--- config.mk ---
export PLATFORM = ihp-sg13g2
export DESIGN_NAME = gf2m_mul_arb_flat
export DESIGN_NICKNAME = d
export VERILOG_FILES = /design/src/rtl/gf2m_mul_arb_pkg.sv /design/src/rtl/gf2m_mul_arb_if.sv /design/src/rtl/gf2m_mul_arb_rr_pick.sv /design/src/rtl/gf2m_mul_arb.sv /design/src/flat_wrapper.sv
export SDC_FILE = /design/constraint.sdc
export NUM_CORES = 1
export LEC_CHECK = 0
export BUFFER_PORTS_ARGS = -buffer_cell sg13g2_buf_2
export CAP_MARGIN = 20
export CELL_PAD_IN_SITES_DETAIL_PLACEMENT = 0
export CELL_PAD_IN_SITES_GLOBAL_PLACEMENT = 2
export CORE_ASPECT_RATIO = 0.7
export CORE_MARGIN = 25
export CORE_UTILIZATION = 30
export CTS_CLUSTER_SIZE = 6
export DETAILED_ROUTE_END_ITERATION = 10
export PLACE_DENSITY_LB_ADDON = 0.3
export SLEW_MARGIN = 10
export SYNTH_ARGS = -nofsm -noshare
export SYNTH_HDL_FRONTEND = slang
export SYNTH_SLANG_ARGS = --single-unit
--- constraint.sdc ---
create_clock -name clk -period 5.42 [get_ports clk]
set_input_delay 0.271 -clock clk [delete_from_list [all_inputs] [get_ports clk]]
set_output_delay 0.271 -clock clk [all_outputs]
set_load 0.05 [all_outputs]
--- src/rtl/gf2m_mul_arb_pkg.sv ---
// Shared types for the gf2m_mul arbiter: FSM state encoding and a width helper.
package gf2m_mul_arb_pkg;

  typedef enum logic [1:0] {
    ARB_IDLE  = 2'd0,
    ARB_ISSUE = 2'd1,
    ARB_WAIT  = 2'd2
  } arb_state_e;

  // Bits needed to hold values 0..v-1, never less than one.
  function automatic int clog2(input int v);
    int r;
    r = 1;
    for (int i = 1; i < 31; i++) begin
      if ((1 << i) < v) r = i + 1;
    end
    return r;
  endfunction

endpackage

--- src/rtl/gf2m_mul_arb_if.sv ---
// Requester-side bus of the gf2m_mul arbiter: request levels, packed operands, grant and response.
interface gf2m_mul_arb_if #(
  parameter int NREQ = 4,
  parameter int M    = 83
);
  logic [NREQ-1:0]   req;
  logic [NREQ*M-1:0] req_op_a;
  logic [NREQ*M-1:0] req_op_b;
  logic [NREQ-1:0]   gnt;
  logic [NREQ-1:0]   rsp_valid;
  logic [M-1:0]      rsp_data;
  logic              rsp_err;

  modport master (
    output req, req_op_a, req_op_b,
    input  gnt, rsp_valid, rsp_data, rsp_err
  );

  modport slave (
    input  req, req_op_a, req_op_b,
    output gnt, rsp_valid, rsp_data, rsp_err
  );
endinterface

--- src/rtl/gf2m_mul_arb_rr_pick.sv ---
// Combinational round-robin pick: first set req bit after ptr_i, wrapping modulo NREQ.
module gf2m_rr_pick #(
  parameter int NREQ = 4,
  parameter int IW   = 2
) (
  input  logic [NREQ-1:0] req_i,
  input  logic [IW-1:0]   ptr_i,
  output logic [NREQ-1:0] gnt_o,
  output logic [IW-1:0]   idx_o
);
  logic [IW-1:0] cand;

  always_comb begin
    gnt_o = '0;
    idx_o = '0;
    cand  = '0;
    // Walk from the farthest slot back toward ptr+1 so the nearest requester overwrites.
    for (int k = NREQ; k >= 1; k--) begin
      cand = IW'((int'(ptr_i) + k) % NREQ);
      if (req_i[cand]) begin
        gnt_o       = '0;
        gnt_o[cand] = 1'b1;
        idx_o       = cand;
      end
    end
  end
endmodule

--- src/rtl/gf2m_mul_arb.sv ---
// Round-robin share of one gf2m_mul: gnt one cycle after req, response one cycle after mul_done.
// Requesters hold req until gnt; define GF2M_ARB_TIMEOUT_EN to bound WAIT at TMO cycles.
module gf2m_mul_arb
  import gf2m_mul_arb_pkg::*;
#(
  parameter int NREQ  = 4,
  parameter int M     = 83,
  parameter int DELAY = 7,
  parameter int TMO   = 4 * DELAY
) (
  input  logic          clk,
  input  logic          rst,
  gf2m_mul_arb_if.slave bus,
  output logic          busy,
  output logic          mul_start,
  output logic [M-1:0]  mul_op_a,
  output logic [M-1:0]  mul_op_b,
  input  logic          mul_done,
  input  logic [M-1:0]  mul_op_c
);
  localparam int IW = clog2(NREQ);

  if (NREQ < 2 || NREQ > 8 || TMO < 1) begin : g_param_chk
    $error("gf2m_mul_arb: NREQ must be 2..8 and TMO positive");
  end

  arb_state_e      state_q, state_d;
  logic [IW-1:0]   ptr_q, ptr_d, owner_q, owner_d;
  logic [NREQ-1:0] gnt_q, gnt_d, rsp_valid_q, rsp_valid_d;
  logic [M-1:0]    rsp_data_q, rsp_data_d, op_a_q, op_a_d, op_b_q, op_b_d;
  logic            start_q, start_d, busy_q, busy_d;
  logic [NREQ-1:0] pick_gnt;
  logic [IW-1:0]   pick_idx;
  logic [M-1:0]    sel_a, sel_b;

`ifdef GF2M_ARB_TIMEOUT_EN
  localparam int CW = clog2(TMO + 1);
  logic [CW-1:0] cnt_q, cnt_d;
  logic          rsp_err_q, rsp_err_d;
  assign bus.rsp_err = rsp_err_q;
`else
  assign bus.rsp_err = 1'b0;
`endif

  gf2m_rr_pick #(.NREQ(NREQ), .IW(IW)) u_pick (
    .req_i (bus.req),
    .ptr_i (ptr_q),
    .gnt_o (pick_gnt),
    .idx_o (pick_idx)
  );

  always_comb begin
    sel_a = '0;
    sel_b = '0;
    for (int i = 0; i < NREQ; i++) begin
      if (pick_idx == IW'(i)) begin
        sel_a = bus.req_op_a[i*M +: M];
        sel_b = bus.req_op_b[i*M +: M];
      end
    end
  end

  always_comb begin
    state_d     = state_q;
    ptr_d       = ptr_q;
    owner_d     = owner_q;
    gnt_d       = '0;
    rsp_valid_d = '0;
    rsp_data_d  = rsp_data_q;
    start_d     = 1'b0;
    op_a_d      = op_a_q;
    op_b_d      = op_b_q;
`ifdef GF2M_ARB_TIMEOUT_EN
    cnt_d       = cnt_q;
    rsp_err_d   = rsp_err_q;
`endif
    case (state_q)
      ARB_IDLE: begin
        if (|bus.req) begin
          owner_d = pick_idx;
          op_a_d  = sel_a;
          op_b_d  = sel_b;
          gnt_d   = pick_gnt;
          start_d = 1'b1;
          state_d = ARB_ISSUE;
        end
      end
      // mul_done is not looked at here: it may still be held high from the previous product.
      ARB_ISSUE: begin
        state_d = ARB_WAIT;
`ifdef GF2M_ARB_TIMEOUT_EN
        cnt_d   = '0;
`endif
      end
      ARB_WAIT: begin
        if (mul_done) begin
          rsp_data_d           = mul_op_c;
          rsp_valid_d[owner_q] = 1'b1;
          ptr_d                = owner_q;
          state_d              = ARB_IDLE;
`ifdef GF2M_ARB_TIMEOUT_EN
          rsp_err_d            = 1'b0;
`endif
        end
`ifdef GF2M_ARB_TIMEOUT_EN
        else if (cnt_q == CW'(TMO - 1)) begin
          rsp_data_d           = '0;
          rsp_valid_d[owner_q] = 1'b1;
          rsp_err_d            = 1'b1;
          ptr_d                = owner_q;
          state_d              = ARB_IDLE;
        end else begin
          cnt_d = cnt_q + 1'b1;
        end
`endif
      end
      default: state_d = ARB_IDLE;
    endcase
    busy_d = (state_d != ARB_IDLE);
  end

  always_ff @(posedge clk or posedge rst) begin
    if (rst) begin
      state_q     <= ARB_IDLE;
      ptr_q       <= IW'(NREQ - 1);
      owner_q     <= '0;
      gnt_q       <= '0;
      rsp_valid_q <= '0;
      rsp_data_q  <= '0;
      start_q     <= 1'b0;
      op_a_q      <= '0;
      op_b_q      <= '0;
      busy_q      <= 1'b0;
`ifdef GF2M_ARB_TIMEOUT_EN
      cnt_q       <= '0;
      rsp_err_q   <= 1'b0;
`endif
    end else begin
      state_q     <= state_d;
      ptr_q       <= ptr_d;
      owner_q     <= owner_d;
      gnt_q       <= gnt_d;
      rsp_valid_q <= rsp_valid_d;
      rsp_data_q  <= rsp_data_d;
      start_q     <= start_d;
      op_a_q      <= op_a_d;
      op_b_q      <= op_b_d;
      busy_q      <= busy_d;
`ifdef GF2M_ARB_TIMEOUT_EN
      cnt_q       <= cnt_d;
      rsp_err_q   <= rsp_err_d;
`endif
    end
  end

  assign bus.gnt       = gnt_q;
  assign bus.rsp_valid = rsp_valid_q;
  assign bus.rsp_data  = rsp_data_q;
  assign busy          = busy_q;
  assign mul_start     = start_q;
  assign mul_op_a      = op_a_q;
  assign mul_op_b      = op_b_q;
endmodule

--- src/flat_wrapper.sv ---
// flat-port wrapper written by rule: the top's interface ports become plain ports
module gf2m_mul_arb_flat import gf2m_mul_arb_pkg::*;
#(
  parameter int NREQ  = 4,
  parameter int M     = 83,
  parameter int DELAY = 7,
  parameter int TMO   = 4 * DELAY
)
  (clk, rst, busy, mul_start, mul_op_a, mul_op_b, mul_done, mul_op_c, bus_req, bus_req_op_a, bus_req_op_b, bus_gnt, bus_rsp_valid, bus_rsp_data, bus_rsp_err);
  gf2m_mul_arb_if #(.NREQ(NREQ), .M(M)) bus_i ();
  input  logic clk;
  input  logic rst;
  output logic busy;
  output logic mul_start;
  output logic [M-1:0] mul_op_a;
  output logic [M-1:0] mul_op_b;
  input  logic mul_done;
  input  logic [M-1:0] mul_op_c;
  input wire logic [$bits(bus_i.req)-1:0] bus_req;
  input wire logic [$bits(bus_i.req_op_a)-1:0] bus_req_op_a;
  input wire logic [$bits(bus_i.req_op_b)-1:0] bus_req_op_b;
  output wire logic [$bits(bus_i.gnt)-1:0] bus_gnt;
  output wire logic [$bits(bus_i.rsp_valid)-1:0] bus_rsp_valid;
  output wire logic [$bits(bus_i.rsp_data)-1:0] bus_rsp_data;
  output wire logic [$bits(bus_i.rsp_err)-1:0] bus_rsp_err;
  assign bus_i.req = bus_req;
  assign bus_i.req_op_a = bus_req_op_a;
  assign bus_i.req_op_b = bus_req_op_b;
  assign bus_gnt = bus_i.gnt;
  assign bus_rsp_valid = bus_i.rsp_valid;
  assign bus_rsp_data = bus_i.rsp_data;
  assign bus_rsp_err = bus_i.rsp_err;
  gf2m_mul_arb #(.NREQ(NREQ), .M(M), .DELAY(DELAY), .TMO(TMO)) u_core (.clk(clk), .rst(rst), .bus(bus_i), .busy(busy), .mul_start(mul_start), .mul_op_a(mul_op_a), .mul_op_b(mul_op_b), .mul_done(mul_done), .mul_op_c(mul_op_c));
endmodule
==> metrics.yaml, run 1 <==
status: "complete, no violations"
yosysWarnings: 1
critPathLaunchType: "input port"
synth.avg_cell_area_um2: 14.8
sw_frac_of_total: 0.421
drt.antenna.violating_nets: 0
fin_crit_sh: 0.463
wire_per_inst_um: 43.5
drv_slew: 0
clockRootBuffer: "buf_16"
clkTransAtPathRegs_ns: 0.02
worst_slack_ns: 2.91
power.net_switching_w: 0.00553
die_h_um: 351
p_total_w: 0.0131
slew_headroom: 0.579
drive_gt1_frac: 0.307
postCtsHoldBufs: 0
n_tap_cell: 0
cts_setup_buffers: 0
rsz0062_at_grt: "no"
clkSinkCount: 264
vias: 25100
gp_congestion: 0.632
finalNetCount: 4610
hold_class: "input port to flop"
synth_area_um2: 38900
p_leak_nw: 5160
initial_core_util: 0.303
drt_iter0_drc: 1704
end_kind: "flop"
arrival_ns: 2.67
fin_skew_ns: 0.00863
vdd_ir_drop_max_mv: 6.44
overflow: 0
combinationalPowerShare: 0.498
post_cts_resized: 0
preCtsSetupSlack_ns: 2.49
first_global_vias: 26300
finalSetupViolations: 0
dp_hpwl_um: 146000
place_area_um2: 47600
postSynthCellCount: 2631
dp.cells: 3801
antenna_found_initial: 3
cts_max_path_buffers: 3
drv_fanout: 0
yosysUniqueCellTypes: 35
grt_max_degree: 9
dieArea_um2: 169000
dr.pass1.iters: 6
required_ns: 5.58
cts_tree: "done"
worstSetupPathType: "input port to flop"
io_buffers: 1012
clkPwrFrac: 0.172
finalSetupTns_ns: 0
stdcell_count: 3859
post-route-drc-count: 0
power.share.sequential: 0.329
cts_made_buffers: 53
worst-path-max-fanout: 8
finalWirelength_um: 168000
syn_nets: 3385
maxCapViolCount: 0
grt_pass1_wl_um: 227000
layout_min_cycle_time_ns: 2.51
tightest_slew_ns: 1.06
clk_latency_ns: 0.30
synth_seq_cells: 264
p_int_w: 0.00760
fmax_mhz: 398
rows: 79
core_area_um2: 128000
syn_to_final_growth_pct: 29.1
finalHoldViolations: 0
grtUsageTotal: 0.123
power_density_nw_per_um2: 262
die_width_um: 480
cts_max_level: 3
finalInstanceArea_um2: 50200
pin_count: 1014
via_per_inst: 6.50
ys_seq_area_frac: 0.333
[through the flow]
step | hold WS [ns] | utilization
final | 0.170 | 0.391
after CTS | 0.0881 | 0.391
after detailed placement | 0.258 | 0.371
after global routing | 0.0821 | 0.391
after global placement | 0.265 | 0.371
after floorplan | 0.250 | -
[power by group through the flow]
stage	registers (W)	logic [W]	clock network, W
floorplan	0.00577	0.00314	0
global placement	0.00432	0.00644	0
detailed placement	0.00433	0.00651	0
CTS	0.00432	0.00653	0.00226
global route	0.00439	0.00707	0.00235
finish	0.00433	0.00654	0.00227
[registers in the layout (all words and copies together) (netlist names)]
name and flops:
u_core.bus.rsp_data 83, u_core.mul_op_a 83, u_core.mul_op_b 83, u_core.bus.gnt 4
u_core.bus.rsp_valid 4, u_core.owner_q 2, u_core.ptr_q 2, u_core.state_q 2
u_core.busy 1
[cell usage after synthesis, drive strengths merged]
cell | n | area (um2)
a21o | 169 | 2150
a21oi | 7 | 74.4
a221oi | 161 | 2340
a22oi | 167 | 1810
and2 | 3 | 27.2
and3 | 280 | 3560
buf | 323 | 3970
dfrbpq | 264 | 12900
inv | 113 | 622
mux2 | 85 | 1540
nand2 | 124 | 904
nand2b | 118 | 1080
nand3 | 113 | 1030
nand3b | 114 | 1450
nor2 | 3 | 25.4
nor2b | 171 | 1550
nor3 | 6 | 61.7
nor4 | 1 | 21.8
o21ai | 403 | 3660
or2 | 4 | 36.3
tielo | 1 | 7.26
xnor2 | 1 | 14.5
[final timing paths]
kind | depth (start not counted) | from | slack [ns] | end
max reg2reg | 8 | u_core.ptr_q[1] | 2.99 | u_core.mul_op_b[24]
max | 11 | bus_req[2] | 2.91 | u_core.mul_op_b[24]
min in group asynchronous | 2 | rst | 0.46 | u_core.bus.rsp_data[71]
min reg2reg | 1 | u_core.owner_q[1] | 0.27 | u_core.bus.rsp_valid[1]
min | 2 | mul_op_c[3] | 0.17 | u_core.bus.rsp_data[3]
max in group asynchronous | 8 | rst | 3.60 | u_core.mul_op_b[28]
[layout make-up]
| cell class | count | area [um2] |
|---|---|---|
| flip-flops and latches | 264 | 12900 |
| fillers | 8406 | 78100 |
| multi-input cells | 1930 | 21300 |
| diodes | 1 | 5.44 |
| clock buffers | 57 | 2590 |
| tie cells | 1 | 7.26 |
| inverters | 113 | 622 |
| repair buffers | 1493 | 12700 |
[critical path, cell delays in order]
cell and delay [ns]:
buf_2 0.10, buf_1 0.13, nor2b_2 0.08, buf_1 0.17
a21oi_2 0.07, o21ai_1 0.81, buf_1 0.38, buf_1 0.20
buf_1 0.21, a22oi_1 0.14, o21ai_1 0.12
[metal layers]
| layer | GRT usage | vias to the layer above | wire, um |
|---|---|---|---|
| Metal5 | 0 | - | 108 |
| Metal4 | 0.00256 | 13 | 4880 |
| Metal3 | 0.230 | 695 | 85700 |
| Metal2 | 0.262 | 12100 | 77100 |
| Metal1 | - | 12300 | - |
[layout by cell type (no fill, tap or decap), types with 2 or more instances in the layout]
| cell type | n |
|---|---|
| buf_2 | 1015 |
| buf_1 | 478 |
| o21ai_1 | 403 |
| dfrbpq_1 | 264 |
| and3_1 | 177 |
| nor2b_1 | 170 |
| a21o_1 | 169 |
| a22oi_1 | 167 |
| a221oi_1 | 161 |
| nand2_1 | 123 |
| nand2b_1 | 117 |
| nand3b_1 | 114 |
| nand3_1 | 113 |
| inv_1 | 111 |
| and3_2 | 103 |
| mux2_1 | 85 |
| buf_16 | 57 |
| a21oi_1 | 5 |
| nor3_1 | 5 |
| or2_1 | 4 |
| and2_1 | 3 |
| a21oi_2 | 2 |
| nor2_1 | 2 |
[kinds of logic after synthesis]
| family | after synthesis | synth area share |
|---|---|---|
| compound gates | 907 | 0.258 |
| xor+xnor | 1 | 0.000374 |
| buf+inv | 436 | 0.118 |
| flops | 264 | 0.333 |
| mux | 85 | 0.0397 |
| other cells | 1 | 0.000187 |
| simple gates | 937 | 0.251 |
(Power assumes the default switching activity.)
==> run 2: changes to the inputs <==
--- a/config.mk
+++ b/config.mk
@@ -11,7 +11,7 @@
 export CELL_PAD_IN_SITES_GLOBAL_PLACEMENT = 2
 export CORE_ASPECT_RATIO = 0.7
 export CORE_MARGIN = 25
-export CORE_UTILIZATION = 30
+export CORE_UTILIZATION = 27
 export CTS_CLUSTER_SIZE = 6
 export DETAILED_ROUTE_END_ITERATION = 10
 export PLACE_DENSITY_LB_ADDON = 0.3
==> constraint.sdc (replaced) <==
create_clock -name clk -period 2.1 [get_ports clk]
set_input_delay 0.105 -clock clk [delete_from_list [all_inputs] [get_ports clk]]
set_output_delay 0.105 -clock clk [all_outputs]
set_load 0.05 [all_outputs]
==> run 2 against run 1 <==
Effect of this change:
- routed wire length increased by 4.7%
- hold slack got worse by 0.090 ns
- critical path type is now flop to flop
- register-to-register slack lost 2.8 ns
- largest cell class unchanged
- worst setup slack lost 2.8 ns
- core utilization is 0.24 points lower
- total power grew to 2.7 times the previous value
- first-iteration DRC count is 16% lower
==> metrics.yaml, run 2 (synthesized netlist as in run 1, its figures left out) <==
crit_path_top_delay_cell: "dlygate4sd3_1"  # was o21ai_1
wire_per_inst_um: 41.9  # was 43.5 um
initial_core_util: 0.274  # was 0.303
drt_iter0_drc: 1435  # was 1704
arrival_ns: 2.12  # was 2.67 ns
drive_gt1_frac: 0.303  # was 0.307
finalNetCount: 4937  # was 4610
rsz0062_at_grt: "no"  # unchanged
dieArea_um2: 185000  # was 169000 um2
antenna_found_initial: 1  # was 3
dp_hpwl_um: 149000  # was 146000 um
layout_min_cycle_time_ns: 1.95
drv_fanout: 0  # unchanged
fmax_mhz: 513
die_h_um: 367  # was 351 um
grt_pass1_wl_um: 238000  # was 227000 um
worstSetupPathType: "flop to flop"  # was input port to flop
fin_crit_sh: 0.929
clkTransAtPathRegs_ns: 0.02  # about the same
cp_common_cell: "buf_1"  # unchanged
layout_common_cells: "1059 x buf_2, 486 x buf_1, 403 x o21ai_1"  # was 1015 x buf_2, 478 x buf_1, 403 x o21ai_1
clkSinkCount: 264  # unchanged
vias: 25800  # was 25100
hold_start: "bus_req_op_b[311]"  # was mul_op_c[3]
layout_commonest_cell: "buf_2"  # unchanged
worst-path-max-fanout: 7  # was 8
maxCapViolCount: 0  # unchanged
overflow: 0  # unchanged
drt.antenna.violating_nets: 0  # unchanged
fin_skew_ns: 0.0103  # was 0.00863 ns
pin_count: 1014  # unchanged
rows: 83  # was 79
finalWirelength_um: 176000  # was 168000 um
cts_tree: "done"  # unchanged
first_global_vias: 27800  # was 26300
required_ns: 2.27  # was 5.58 ns
n_tap_cell: 0  # unchanged
worst_slack_ns: 0.150  # was 2.91 ns
power_density_nw_per_um2: 640  # was 262 nW/um2
startpoint: "u_core.ptr_q[1]"  # was bus_req[2]
cts_made_buffers: 53  # unchanged
finalCoreUtilization: 0.389  # was 0.391
grtUsageTotal: 0.117  # was 0.123
gp_congestion: 0.618  # was 0.632
finalHoldViolations: 0  # unchanged
hold_class: "input port to flop"  # unchanged
post-route-drc-count: 0  # unchanged
path_delay_family: "buffers and inverters"  # unchanged
cts_max_path_buffers: 3  # unchanged
io_buffers: 1012  # unchanged
dr.pass1.iters: 4  # was 6
preCtsSetupSlack_ns: 0.189  # was 2.49 ns
worstPathCellList: "buf_4, buf_8, inv_4, o21ai_1, and3_2, buf_1, buf_1, a221oi_1, a22oi_1, dlygate4sd3_1"  # was buf_2, buf_1, nor2b_2, buf_1, a21oi_2, o21ai_1, buf_1, buf_1, buf_1, a22oi_1, o21ai_1
via_per_inst: 6.16  # was 6.50
drv_slew: 0  # unchanged
core_area_um2: 142000  # was 128000 um2
reg2reg_from: "u_core.ptr_q[1]"  # unchanged
grt_max_degree: 9  # unchanged
finalSetupTns_ns: 0  # unchanged
cp.depth: 10  # was 11
finalSetupViolations: 0  # unchanged
clk_latency_ns: 0.30  # about the same
tightest_slew_ns: 0.405  # was 1.06 ns
status: "complete, no violations"  # unchanged
end_kind: "flop"  # unchanged
vdd_ir_drop_max_mv: 18.7  # was 6.44 mV
syn_to_final_growth_pct: 42.0  # was 29.1%
crit_buf_inv: 6  # unchanged
clockRootBuffer: "buf_16"  # unchanged
cpPeakStageDelay_ns: 0.38  # was 0.81 ns
cts_max_level: 3  # unchanged
critPathLaunchType: "flop"  # was input port
slew_headroom: 0.838  # was 0.579
die_width_um: 503  # was 480 um
p_leak_nw: 5790  # was 5160 nW
r2r_cells: 10  # was 8
min_path_cells: 3  # was 2
[run 2: changes by cell type in the layout (fill, tap and decap cells not counted), sizes merged]
cell / previous run / this run
dlygate4sd3: 0 / 239
buf: 1550 / 1638
[run 2: final timing paths]
check	endpoint	slack [ns]
setup / recovery	u_core.mul_op_b[47]	0.15
hold / removal	u_core.mul_op_b[62]	0.08
setup reg to reg	u_core.mul_op_b[47]	0.15
hold reg to reg	u_core.bus.rsp_valid[0]	0.26
max in group asynchronous	u_core.busy	1.27
min in group asynchronous	u_core.mul_op_a[19]	0.20
[run 2: metal layers]
layer | wire length [um] | vias to the layer above | track usage
Metal5 | 1090 | - | 0.00265
Metal4 | 3660 | 26 | 0.00253
Metal3 | 91500 | 489 | 0.223
Metal2 | 79400 | 12400 | 0.241
Metal1 | - | 12900 | -
[run 2: area by class of cell]
cell class,count,area [um2]
diodes,1,5.44
clock buffers,57,2590
fillers,9283,86800
inverters,113,628
multi-input cells,1930,21300
flip-flops and latches,264,12900
tie cells,1,7.26
repair buffers,1820,17700
[run 2: where the power goes]
| group | internal, W | switching [W] |
|---|---|---|
| combinational | 0.00650 | 0.0118 |
| clock | 0.00394 | 0.00191 |
| sequential | 0.0102 | 0.000906 |
| total | 0.0207 | 0.0146 |
[run 2: per-stage QoR]
stage                     cell area, um2  total power, W  hold slack, ns  std cells
after global routing               55200          0.0371         0.00250       4186
final                              55200          0.0353          0.0797       4186
after CTS                          55100          0.0353         0.00103       4179
after detailed placement           48600          0.0287           0.260       3883
after floorplan                    38900          0.0229           0.234       2631
after global placement             48600          0.0287           0.263       3883
[run 2: worst register-to-register path, stage by stage, from the launching register on]
cell and delay [ns]:
dfrbpq_2 0.24, buf_4 0.15, buf_8 0.09, inv_4 0.04, o21ai_1 0.08, and3_2 0.24
buf_1 0.20, buf_1 0.21, a221oi_1 0.12, a22oi_1 0.10, dlygate4sd3_1 0.38
[run 2: repair_timing]
action                                 CTS  global route
setup endpoints to repair                0            24
endpoints found under the hold margin  188             0
setup buffers                            0             6
hold buffers                           239             0
resized for setup                        0             9
==> run 3: changes to the inputs <==
--- a/config.mk
+++ b/config.mk
@@ -5,6 +5,7 @@
 export SDC_FILE = /design/constraint.sdc
 export NUM_CORES = 1
 export LEC_CHECK = 0
+export ABC_AREA = 1
 export BUFFER_PORTS_ARGS = -buffer_cell sg13g2_buf_2
 export CAP_MARGIN = 20
 export CELL_PAD_IN_SITES_DETAIL_PLACEMENT = 0
@@ -18,4 +19,5 @@
 export SLEW_MARGIN = 10
 export SYNTH_ARGS = -nofsm -noshare
 export SYNTH_HDL_FRONTEND = slang
+export SYNTH_HIERARCHICAL = 1
 export SYNTH_SLANG_ARGS = --single-unit
==> run 3 against run 2 <==
Effect of this change:
- area after synthesis fell by 13%
- global-route usage is 1.1 points lower
- worst setup slack better by 0.0026 ns
- non-clock buffer count down 342
- clock skew is 0.0046 ns lower
==> metrics.yaml, run 3 <==
status: "complete, no violations"  # unchanged
dr.pass1.iters: 4  # unchanged
cts_tree: "done"  # unchanged
yosysWarnings: 5  # was 1
synthFlopType: "dfrbpq_1"  # unchanged
fmax_mhz: 513  # about the same
fin_crit_sh: 0.928  # was 0.929
core_area_um2: 123000  # was 142000 um2
clk_latency_ns: 0.28  # was 0.30 ns
syn_nets: 2882  # was 3385
wire_per_inst_um: 40.0  # was 41.9 um
arrival_ns: 2.11  # was 2.12 ns
vias: 19900  # was 25800
drt_iter0_drc: 1103  # was 1435
post-route-drc-count: 0  # unchanged
critPathLaunchType: "flop"  # unchanged
yosysUniqueCellTypes: 30  # was 35
worstPathCellList: "inv_2, buf_4, nor2_1, nand2_1, nor2b_2, nand2_2, nor2_2, nand2_1, o21ai_1, buf_2, buf_4, buf_8, buf_1, buf_2, nand3_1, nand2_1, nor2_1, a21oi_2"  # was buf_4, buf_8, inv_4, o21ai_1, and3_2, buf_1, buf_1, a221oi_1, a22oi_1, dlygate4sd3_1
synth_area_um2: 33800  # was 38900 um2
crit_path_top_delay_cell: "dfrbpq_1"  # was dlygate4sd3_1
end_kind: "flop"  # unchanged
cts_max_level: 3  # unchanged
overflow: 0  # unchanged
hold_class: "input port to flop"  # unchanged
initial_core_util: 0.275  # was 0.274
layout_min_cycle_time_ns: 1.95  # about the same
fin_skew_ns: 0.00569  # was 0.0103 ns
antenna_found_initial: 1  # unchanged
cpPeakStageDelay_ns: 0.17  # was 0.38 ns
finalCoreUtilization: 0.378  # was 0.389
maxCapViolCount: 0  # unchanged
drv_slew: 0  # unchanged
via_per_inst: 5.71  # was 6.16
rows: 77  # was 83
cts_max_path_buffers: 3  # unchanged
first_global_vias: 21200  # was 27800
finalNetCount: 4235  # was 4937
clkSinkCount: 264  # unchanged
cp_common_cell: "nand2_1"  # was buf_1
synth_area_leaders: "dfrbpq_1 38%, nand3_1 14%, nand2_2 8.0%"  # was dfrbpq_1 33%, o21ai_1 9.4%, a221oi_1 6.0%
clkTransAtPathRegs_ns: 0.02  # about the same
worstSetupPathType: "flop to flop"  # unchanged
drive_gt1_frac: 0.515  # was 0.303
drv_fanout: 0  # unchanged
gp_congestion: 0.612  # was 0.618
grt_max_degree: 9  # unchanged
cts_made_buffers: 53  # unchanged
required_ns: 2.26  # was 2.27 ns
layout_commonest_cell: "buf_2"  # unchanged
worst-path-max-fanout: 8  # was 7
yosysMostFrequentCell: "nand3_1"  # was o21ai_1
tightest_slew_ns: 0.294  # was 0.405 ns
slew_headroom: 0.883  # was 0.838
io_buffers: 1012  # unchanged
yosysTopAreaCellShare: 0.382  # was 0.333
grtUsageTotal: 0.106  # was 0.117
yosysTopAreaCell: "dfrbpq_1"  # unchanged
syn_to_final_growth_pct: 37.3  # was 42.0%
finalHoldViolations: 0  # unchanged
n_tap_cell: 0  # unchanged
finalSetupViolations: 0  # unchanged
drt.antenna.violating_nets: 0  # unchanged
synth_common_cells: "505 x nand3_1, 289 x nand2_1, 264 x dfrbpq_1"  # was 403 x o21ai_1, 264 x dfrbpq_1, 177 x and3_1
finalWirelength_um: 139000  # was 176000 um
clockRootBuffer: "buf_16"  # unchanged
die_width_um: 473  # was 503 um
dieArea_um2: 164000  # was 185000 um2
die_h_um: 346  # was 367 um
dp_hpwl_um: 121000  # was 149000 um
synth.avg_cell_area_um2: 15.9  # was 14.8 um2
synth_seq_cells: 264  # unchanged
postSynthCellCount: 2128  # was 2631
layout_common_cells: "1080 x buf_2, 505 x nand3_1, 288 x nand2_1"  # was 1059 x buf_2, 486 x buf_1, 403 x o21ai_1
ys_seq_area_frac: 0.382  # was 0.333
pin_count: 1014  # unchanged
grt_pass1_wl_um: 188000  # was 238000 um
-- run 3: repair_timing --
| action | 4_1_cts | 5_1_grt |
|---|---|---|
| endpoints found under the setup margin | 32 | 163 |
| resized for setup | 4 | 30 |
| endpoints found under the hold margin | 85 | 0 |
| hold buffers | 84 | 0 |
| setup buffers | 2 | 4 |
| pin swaps | 2 | 3 |
-- run 3: metrics by stage --
step / std cells / instance area (um2) / setup slack, ns / hold slack (ns) / setup TNS (ns)
floorplan: 2128 / 33800 / 0.454 / 0.236 / 0
finish: 3484 / 46400 / 0.152 / 0.0932 / 0
CTS: 3479 / 46300 / 0.0108 / 0.00711 / 0
global placement: 3335 / 42300 / -0.0290 / 0.280 / -0.0290
global route: 3484 / 46400 / -0.0196 / 0.0330 / -0.0565
detailed placement: 3336 / 42300 / -0.0420 / 0.284 / -0.0662
-- run 3: kinds of logic after synthesis --
group	count (synthesis)	share of synthesized area
other	1	0.000215
XOR/XNOR	1	0.000429
AND/OR/NAND/NOR	1402	0.376
buffers and inverters	198	0.122
flip-flops	264	0.382
AO/OA/AOI/OAI	179	0.0741
multiplexers	83	0.0445
-- run 3: worst max-delay path, delay by kind of cell (launching register included) --
kind / cells / cell delay, ns
AO/OA/AOI/OAI: 2 / 0.11
buffers and inverters: 7 / 0.81
flip-flops: 1 / 0.17
AND/OR/NAND/NOR: 9 / 0.72
-- run 3: area by class of cell --
class | count | area (um2)
multi-input combinational | 1665 | 16800
clock buffer | 57 | 2590
timing repair buffer | 1478 | 14000
inverter | 18 | 149
tie | 1 | 7.26
sequential | 264 | 12900
antenna | 1 | 5.44
fill | 8028 | 76500
-- run 3: path summary, 6_finish.rpt --
path                                        start                      end  slack, ns  cells after the start
min in group asynchronous                     rst      u_core/mul_op_a[63]       0.23                      3
max in group asynchronous                     rst      u_core/mul_op_b[46]       1.28                      6
worst max-delay path              u_core/ptr_q[1]      u_core/mul_op_a[33]       0.15                     18
worst min register to register  u_core/owner_q[0]  u_core/bus.rsp_valid[0]       0.28                      1
worst min-delay path             bus_req_op_b[10]      u_core/mul_op_b[10]       0.09                      5
worst max register to register    u_core/ptr_q[1]      u_core/mul_op_a[33]       0.15                     18
-- run 3: routing by layer --
metal	wire [um]	global-route usage	vias to the layer above
Metal4	3250	0.00148	2
Metal5	50	0	-
Metal3	59400	0.165	375
Metal1	-	-	10000
Metal2	76800	0.266	9516
Power of run 3 is not shown: default switching activity piles up to over one toggle a cycle in this logic, so the estimate is an artifact.
